===== src/rtl/fetch_unit.sv =====
// Instruction fetch stage: owns the PC, issues one word-aligned imem read at a
// time and hands each instruction with its PC to decode via a one-entry buffer.
`timescale 1ns/1ps
module fetch_unit #(
   parameter int unsigned           ADDR_W   = 32,
   parameter int unsigned           INST_W   = 32,
   parameter logic [ADDR_W-1:0]     RESET_PC = '0
) (
   input  logic              clk,
   input  logic              rst,
   output logic              imem_req_valid,
   input  logic              imem_req_ready,
   output logic [ADDR_W-1:0] imem_req_addr,
   input  logic              imem_rsp_valid,
   input  logic [INST_W-1:0] imem_rsp_data,
   output logic              inst_valid,
   input  logic              inst_ready,
   output logic [INST_W-1:0] inst_data,
   output logic [ADDR_W-1:0] inst_pc,
   input  logic              redirect_valid,
   input  logic [ADDR_W-1:0] redirect_pc
);

   typedef enum logic [1:0] {
      S_REQ       = 2'd0,
      S_WAIT      = 2'd1,
      S_WAIT_DROP = 2'd2
   } state_e;

   state_e              state_q;
   logic [ADDR_W-1:0]   pc_q;
   logic                buf_valid_q;
   logic [INST_W-1:0]   buf_data_q;
   logic [ADDR_W-1:0]   buf_pc_q;

   logic                req_fire;
   logic [ADDR_W-1:0]   redirect_aligned;
   logic                unused_redirect_lsb;

   assign imem_req_valid   = (state_q == S_REQ) && !buf_valid_q && !rst;
   assign imem_req_addr    = pc_q;
   assign req_fire         = imem_req_valid && imem_req_ready;
   assign redirect_aligned = {redirect_pc[ADDR_W-1:2], 2'b00};
   assign unused_redirect_lsb = ^redirect_pc[1:0];

   assign inst_valid = buf_valid_q;
   assign inst_data  = buf_data_q;
   assign inst_pc    = buf_pc_q;

   // Redirect overrides the normal flow; an in-flight response becomes a drop.
   always_ff @(posedge clk) begin
      if (rst) begin
         state_q     <= S_REQ;
         pc_q        <= RESET_PC;
         buf_valid_q <= 1'b0;
         buf_data_q  <= '0;
         buf_pc_q    <= '0;
      end else if (redirect_valid) begin
         pc_q        <= redirect_aligned;
         buf_valid_q <= 1'b0;
         case (state_q)
            S_REQ:       state_q <= req_fire ? S_WAIT_DROP : S_REQ;
            S_WAIT:      state_q <= imem_rsp_valid ? S_REQ : S_WAIT_DROP;
            S_WAIT_DROP: state_q <= imem_rsp_valid ? S_REQ : S_WAIT_DROP;
            default:     state_q <= S_REQ;
         endcase
      end else begin
         if (buf_valid_q && inst_ready) begin
            buf_valid_q <= 1'b0;
         end
         case (state_q)
            S_REQ: begin
               if (req_fire) begin
                  state_q <= S_WAIT;
               end
            end
            S_WAIT: begin
               if (imem_rsp_valid) begin
                  buf_valid_q <= 1'b1;
                  buf_data_q  <= imem_rsp_data;
                  buf_pc_q    <= pc_q;
                  pc_q        <= pc_q + ADDR_W'(4);
                  state_q     <= S_REQ;
               end
            end
            S_WAIT_DROP: begin
               if (imem_rsp_valid) begin
                  state_q <= S_REQ;
               end
            end
            default: state_q <= S_REQ;
         endcase
      end
   end

endmodule


===== config.mk =====
export PLATFORM = asap7
export DESIGN_NAME = fetch_unit
export DESIGN_NICKNAME = d
export VERILOG_FILES = /design/src/rtl/fetch_unit.sv
export SDC_FILE = /design/constraint.sdc
export NUM_CORES = 1
export LEC_CHECK = 0
export BUFFER_PORTS_ARGS = -buffer_cell BUFx4_ASAP7_75t_R
export CORE_UTILIZATION = 30
export CORNER = TC
export DETAILED_ROUTE_END_ITERATION = 8
export PLACE_DENSITY = 0.51
export SKIP_LAST_GASP = 1
export SLEW_MARGIN = 20
export SYNTH_ARGS = -nofsm -noshare
export SYNTH_HDL_FRONTEND = slang
export SYNTH_SLANG_ARGS = --single-unit

===== constraint.sdc =====
# times in ps, capacitances in fF
create_clock -name clk -period 280 [get_ports clk]
set_input_delay 28 -clock clk [delete_from_list [all_inputs] [get_ports clk]]
set_output_delay 28 -clock clk [all_outputs]
set_load 3 [all_outputs]

==> results of run 1 <==
## final cells by class
class | count | area, µm² | share of cell area (%)
Sequential cell | 95 | 27.7 | 27.8
Tie cell | 4 | 0.175 | 0.176
Clock inverter | 5 | 0.962 | 0.966
Timing Repair Buffer | 276 | 26.5 | 26.6
Clock buffer | 11 | 1.47 | 1.48
Multi-Input combinational cell | 336 | 35.2 | 35.3
Inverter | 100 | 4.39 | 4.41
Tap cell | 112 | 3.27 | 3.28
## sequential cells by signal, summed over array words and instances, names as in the netlist
name and flops:
imem_req_addr 30, inst_data 32, state_q 2, inst_pc 30
inst_valid 1
## cells by family after synthesis
family                    count (synthesis)
buffers and inverters                   152
xor gates and xnor gates                  5
and+or+nand+nor                         197
DFF                                      95
other                                     1
AOI/OAI and AO/OA                       134
## stage by stage
| step | hold WS (ps) | setup TNS, ps | setup slack (ps) | instance area, µm² | power, W |
|---|---|---|---|---|---|
| global route | 0.0190 | -68.7 | -13.0 | 99.6 | 0.000878 |
| floorplan | 34.7 | -101 | -22.4 | 71.6 | 0.000523 |
| detailed placement | 54.5 | -3.80 | -2.91 | 92.8 | 0.000588 |
| global placement | 54.6 | -1.62 | -1.62 | 92.8 | 0.000587 |
| finish | 3.24 | -18.1 | -5.47 | 99.6 | 0.000854 |
| CTS | 0.262 | -8.48 | -1.87 | 99.0 | 0.000857 |
## path summary, 6_finish.rpt
path / start / end / slack [ps] / depth (start not counted)
setup / recovery: imem_req_addr[12] / imem_req_addr[29] / -5 / 5
hold / removal: redirect_pc[31] / imem_req_addr[31] / 3 / 4
setup reg to reg: imem_req_addr[12] / imem_req_addr[29] / -5 / 5
hold reg to reg: inst_pc[12] / inst_pc[12] / 58 / 1
## worst max-delay path, cell delays in order (launching register included)
cell and delay [ps]:
DFFHQNx1_ASAP7_75t_R 61, OR5x2_ASAP7_75t_R 62, OR4x1_ASAP7_75t_R 52, OR3x1_ASAP7_75t_R 44
OA211x2_ASAP7_75t_R 36, OA21x2_ASAP7_75t_R 24
## report_power, final
group	switching (W)	total, W	internal [W]	leakage, nW
Clock	0.000160	0.000272	0.000113	2.60
Combinational	0.0000707	0.000161	0.0000901	84.6
Sequential	0.00000840	0.000421	0.000413	21.0
Total	0.000239	0.000854	0.000615	108
## metal layers
metal	routed length [µm]	up-vias	share of wire, %
M5	120	0	6.0
M6	0	0	0
M3	895	409	45
M4	193	130	9.7
M7	0	-	0
M2	784	3222	39
M1	-	2430	-
## synth_stat cells (all sizes together), types with 2 or more instances
cell type	n	area share (%)
AND4	5	0.71
OA211	64	10
OR5	7	1.2
AO21	12	1.5
OAI21	12	2.0
AO32	6	0.98
BUF	52	5.9
OR2	49	6.0
XNOR2	5	1.1
INV	100	6.1
OR4	25	3.6
OA31	6	1.8
AOI211	2	0.49
AND2	18	2.2
DFFHQN	95	39
AND3	15	1.8
OA21	20	2.9
AO31	2	0.65
NOR2	13	1.6
NOR3	4	0.90
NAND2	32	3.9
AOI21	8	1.3
AND5	2	0.33
OR3	27	3.3
## repair_timing
action | 4_1_cts | 5_1_grt
hold buffers | 48 | 4
endpoints found under the hold margin | 44 | 4
setup endpoints to repair | 4 | 14
pin swaps | 7 | 12
gates resized for setup | 2 | 0
setup buffers | 2 | 4
==> flow_summary.toml, run 1 <==
[placement]
dp.cells = 865
count_of_buffers_from_port_buffering = 161
post-dp-hpwl_um = 1530
place.gp.congestion = 0.551

[layout]
layout_fillers = 1180
synthToLayoutAreaGrowth_pct = 39.5
final_cell_mix = "BUFx4_ASAP7_75t_R, INVx1_ASAP7_75t_R, DFFHQNx1_ASAP7_75t_R, OA211x2_ASAP7_75t_R, BUFx2_ASAP7_75t_R"
antenna_cells_inserted = 0
finalCoreUtilization_pct = 42.8
layout.cells.most_common = "BUFx4_ASAP7_75t_R"
layout-drive-gt1-share_pct = 55.6
num-nets-final = 892
post_layout_nonfiller_instances = 939

[floorplan]
dieHeight_um = 17.4
floorplan.rows = 56
io_pins = 168
design.core.area_um2 = 233
initial_core_util_pct = 30.7
full_die_area_um2 = 304
die_x_um = 17.4

[routing]
number_of_drc_violations_after_detailed_routing = 0
avgViaCountPerCell = 6.59
detail-route-antenna-nets = 0
routed_wl_um = 2000
wl_per_cell_um = 2.12
vias = 6191
drt_pass1_iterations = 4
drtIter0Drc = 102

[timing]
rsz0062_at_grt = "yes"
skew_ps = 6.11
slew_viol_final = 0
report.final.hold_viol_count = 0
finalCriticalPeriod_ps = 285
slew_headroom_pct = 68.5
worst_slew_pin_slew_ps = 101
fmaxAchievable_mhz = 3500
final-setup-viol-count = 5
fin_ws_ps = -5.47
min_period_over_period_pct = 102

[power]
power.leakage_nw = 108
power_density_nw_per_um2 = 8570
vdd_drop_max_mv = 3.35

[clocking]
clk_root_buf = "BUFx4_ASAP7_75t_R"
tritoncts = "done"
buffers_from_clock_root_to_sink_at_most = 2
number_of_clock_sinks = 95
clkLatencyLatePin_ps = 69
cts_inserted_buffers = 9
cts_htree_levels = 3
cts.clk_slew.worst_paths_ps = 33

[global_route]
grt_first_pass_wirelength_um = 3020
globalRoute.totalOverflow = 0
groute.layer.m3.usage_pct = 14.6
grt_max_degree = 47
gr-usage-m4_pct = 2.71
grt_use_m2_pct = 18.2
grt_pass1_vias = 5950
grt_usage_pct = 7.93
grt.busiest_layer = "M2"

[synth]
compound_gate_portion_of_the_synthesized_area_pct = 22.4
synthXorXnorAreaFrac_pct = 1.12
yosys.area_share.adder_pct = 0
asyncSetResetFlopFracSynth_pct = 0
largest_family_of_logic_cells_by_synthesized_area = "simple AND/OR/NAND/NOR gates"
synth-seq-cells = 95
ys.warnings.count = 1
postSynth.topFlopCell = "DFFHQNx1_ASAP7_75t_R"
simple_logic_cell_fraction_of_the_synthesized_area_pct = 25.6
synth_cells = 584
synth_cell_types = 32
synth.yosys.seq_area_share_pct = 38.8
synth_area_per_cell_um2 = 0.122
synthesis.area_um2 = 71.4

[critical_path]
startpoint_type = "flop"
arrival_ps = 350
worst-endpoint-required_ps = 345
crit_fanout = 4
cp-end-kind = "flop"
worstSetupPathType = "flop to flop"

[status]
run_status = "complete, but fails checks"
violations = "setup timing"

[flow_run]
max_cap_violations = 0

[worst_hold_path]
min_path_type = "input port to flop"
Power figures use the tool's default switching activity.
==> inputs of run 2 (changes only) <==
REMOVE_ABC_BUFFERS = 1   (was unset)
==> run 2 against run 1 <==
Compared with the run above: the flow still finishes with violations (setup timing); first-iteration DRC count shrank 9.8%; total power up 3.1%; non-clock buffer count rose by 1; clock skew fell by 0.96 ps; critical path type unchanged.
==> flow_summary.toml, run 2 (synthesized netlist as in run 1, its figures left out) <==
[status]
run_status = "complete, but fails checks"
violations = "setup timing"

[layout]
num-nets-final = 893
finalCoreUtilization_pct = 43.0
largest_register_ff_count = 32
layout.cells.most_common = "BUFx4_ASAP7_75t_R"
antenna_cells_inserted = 0
layout-drive-gt1-share_pct = 55.7
synthToLayoutAreaGrowth_pct = 39.9
final_cell_mix = "BUFx4_ASAP7_75t_R, INVx1_ASAP7_75t_R, DFFHQNx1_ASAP7_75t_R, OA211x2_ASAP7_75t_R, BUFx2_ASAP7_75t_R"

[global_route]
groute.layer.m3.usage_pct = 14.4
grt_pass1_vias = 5857
gr-usage-m4_pct = 2.51
grt_first_pass_wirelength_um = 3010
grt.busiest_layer = "M2"
grt_usage_pct = 7.74
grt_use_m2_pct = 18.8
globalRoute.totalOverflow = 0
grt_max_degree = 58

[critical_path]
worstSetupPathType = "flop to flop"
path_buf_inv = 2
arrival_ps = 337
crit_fanout = 5
startpoint_type = "flop"
cpMaxStageDelayCell = "OR5x1_ASAP7_75t_R"
cp-end-kind = "flop"
worst-endpoint-required_ps = 334
critPathMaxStageDelay_ps = 63
setup.reg_to_reg.worst_slack_ps = -3
sequence_of_cells_on_the_critical_path = "OR5x1 -> BUFx6f -> BUFx6f -> OR3x1 -> OA31x2 -> OR3x1 -> AOI21x1"
cp_top_family = "simple AND/OR/NAND/NOR gates"

[timing]
finalCriticalPeriod_ps = 283
worst_slew_pin_slew_ps = 99.2
skew_ps = 5.15
slew_headroom_pct = 69.0
rsz0062_at_grt = "yes"
fin_ws_ps = -2.85
final-setup-viol-count = 2
slew_viol_final = 0
min_period_over_period_pct = 101
report.final.hold_viol_count = 0
fmaxAchievable_mhz = 3540

[clocking]
tritoncts = "done"
cts_htree_levels = 3
clkLatencyLatePin_ps = 68
number_of_clock_sinks = 95
cts.clk_slew.worst_paths_ps = 31
clk_root_buf = "BUFx4_ASAP7_75t_R"
buffers_from_clock_root_to_sink_at_most = 2
cts_inserted_buffers = 9

[worst_hold_path]
min_path_type = "input port to flop"

[floorplan]
initial_core_util_pct = 30.7
design.core.area_um2 = 233
floorplan.rows = 56
die_x_um = 17.4
dieHeight_um = 17.4
io_pins = 168
full_die_area_um2 = 304

[power]
power.leakage_nw = 108
power_density_nw_per_um2 = 8810
vdd_drop_max_mv = 3.13

[placement]
count_of_buffers_from_port_buffering = 161
post-dp-hpwl_um = 1440
place_worst_setup_slack_ps = -6.87
place.gp.congestion = 0.558

[routing]
drt_pass1_iterations = 4
number_of_drc_violations_after_detailed_routing = 0
vias = 6095
avgViaCountPerCell = 6.48
wl_per_cell_um = 2.08
routed_wl_um = 1960
drtIter0Drc = 92
detail-route-antenna-nets = 0

[flow_run]
max_cap_violations = 0
## run 2: through the flow
step | std cells | hold WS (ps) | power, W | cell area (µm²) | TNS [ps]
2_1_floorplan | 535 | 22.7 | 0.000511 | 67.3 | -13397
3_3_place_gp | 864 | 58.9 | 0.000586 | 92.6 | -5.53
3_5_place_dp | 864 | 59.2 | 0.000587 | 92.6 | -7.64
4_1_cts | 930 | 0.798 | 0.000886 | 99.1 | -16.2
5_1_grt | 940 | 0.123 | 0.000907 | 99.9 | -68.3
6_report | 940 | 2.86 | 0.000881 | 99.9 | -4.08
## run 2: cell type report
cell class / count / area (µm²)
fillers: 1181 / 133
multi-input cells: 336 / 35.2
flip-flops and latches: 95 / 27.7
repair buffers: 277 / 26.5
inverters: 100 / 4.39
well taps: 112 / 3.27
clock buffers: 11 / 1.79
clock inverters: 5 / 0.919
tie cells: 4 / 0.175
## run 2: layer usage
metal / wire, µm / part of all wire (%)
M7: 0 / 0
M6: 0 / 0
M5: 55 / 2.8
M4: 165 / 8.4
M3: 869 / 44
M2: 868 / 44
## run 2: worst min-delay path, stage by stage
cell,delay (ps)
BUFx2_ASAP7_75t_R,16
BUFx4_ASAP7_75t_R,24
AOI22x1_ASAP7_75t_R,10
AOI21x1_ASAP7_75t_R,9
## run 2: power breakdown
| part | total (W) | internal [W] | leakage, nW | switching [W] |
|---|---|---|---|---|
| Clock | 0.000299 | 0.000140 | 3.11 | 0.000158 |
| Combinational | 0.000161 | 0.0000908 | 84.2 | 0.0000702 |
| Sequential | 0.000421 | 0.000413 | 21.0 | 0.00000820 |
## run 2: final timing paths
path                            end             start  cells past startpoint
hold / removal    imem_req_addr[22]   redirect_pc[22]                      4
setup / recovery  imem_req_addr[31]  imem_req_addr[2]                      7
hold reg to reg         inst_pc[19]       inst_pc[19]                      1
setup reg to reg  imem_req_addr[31]  imem_req_addr[2]                      7
## run 2: repair_timing
item / CTS / global route
setup buffers: 2 / 4
hold buffers: 48 / 6
resized for setup: 1 / 1
pin swaps: 10 / 6
setup endpoints to repair: 7 / 19
hold endpoints to repair: 45 / 6
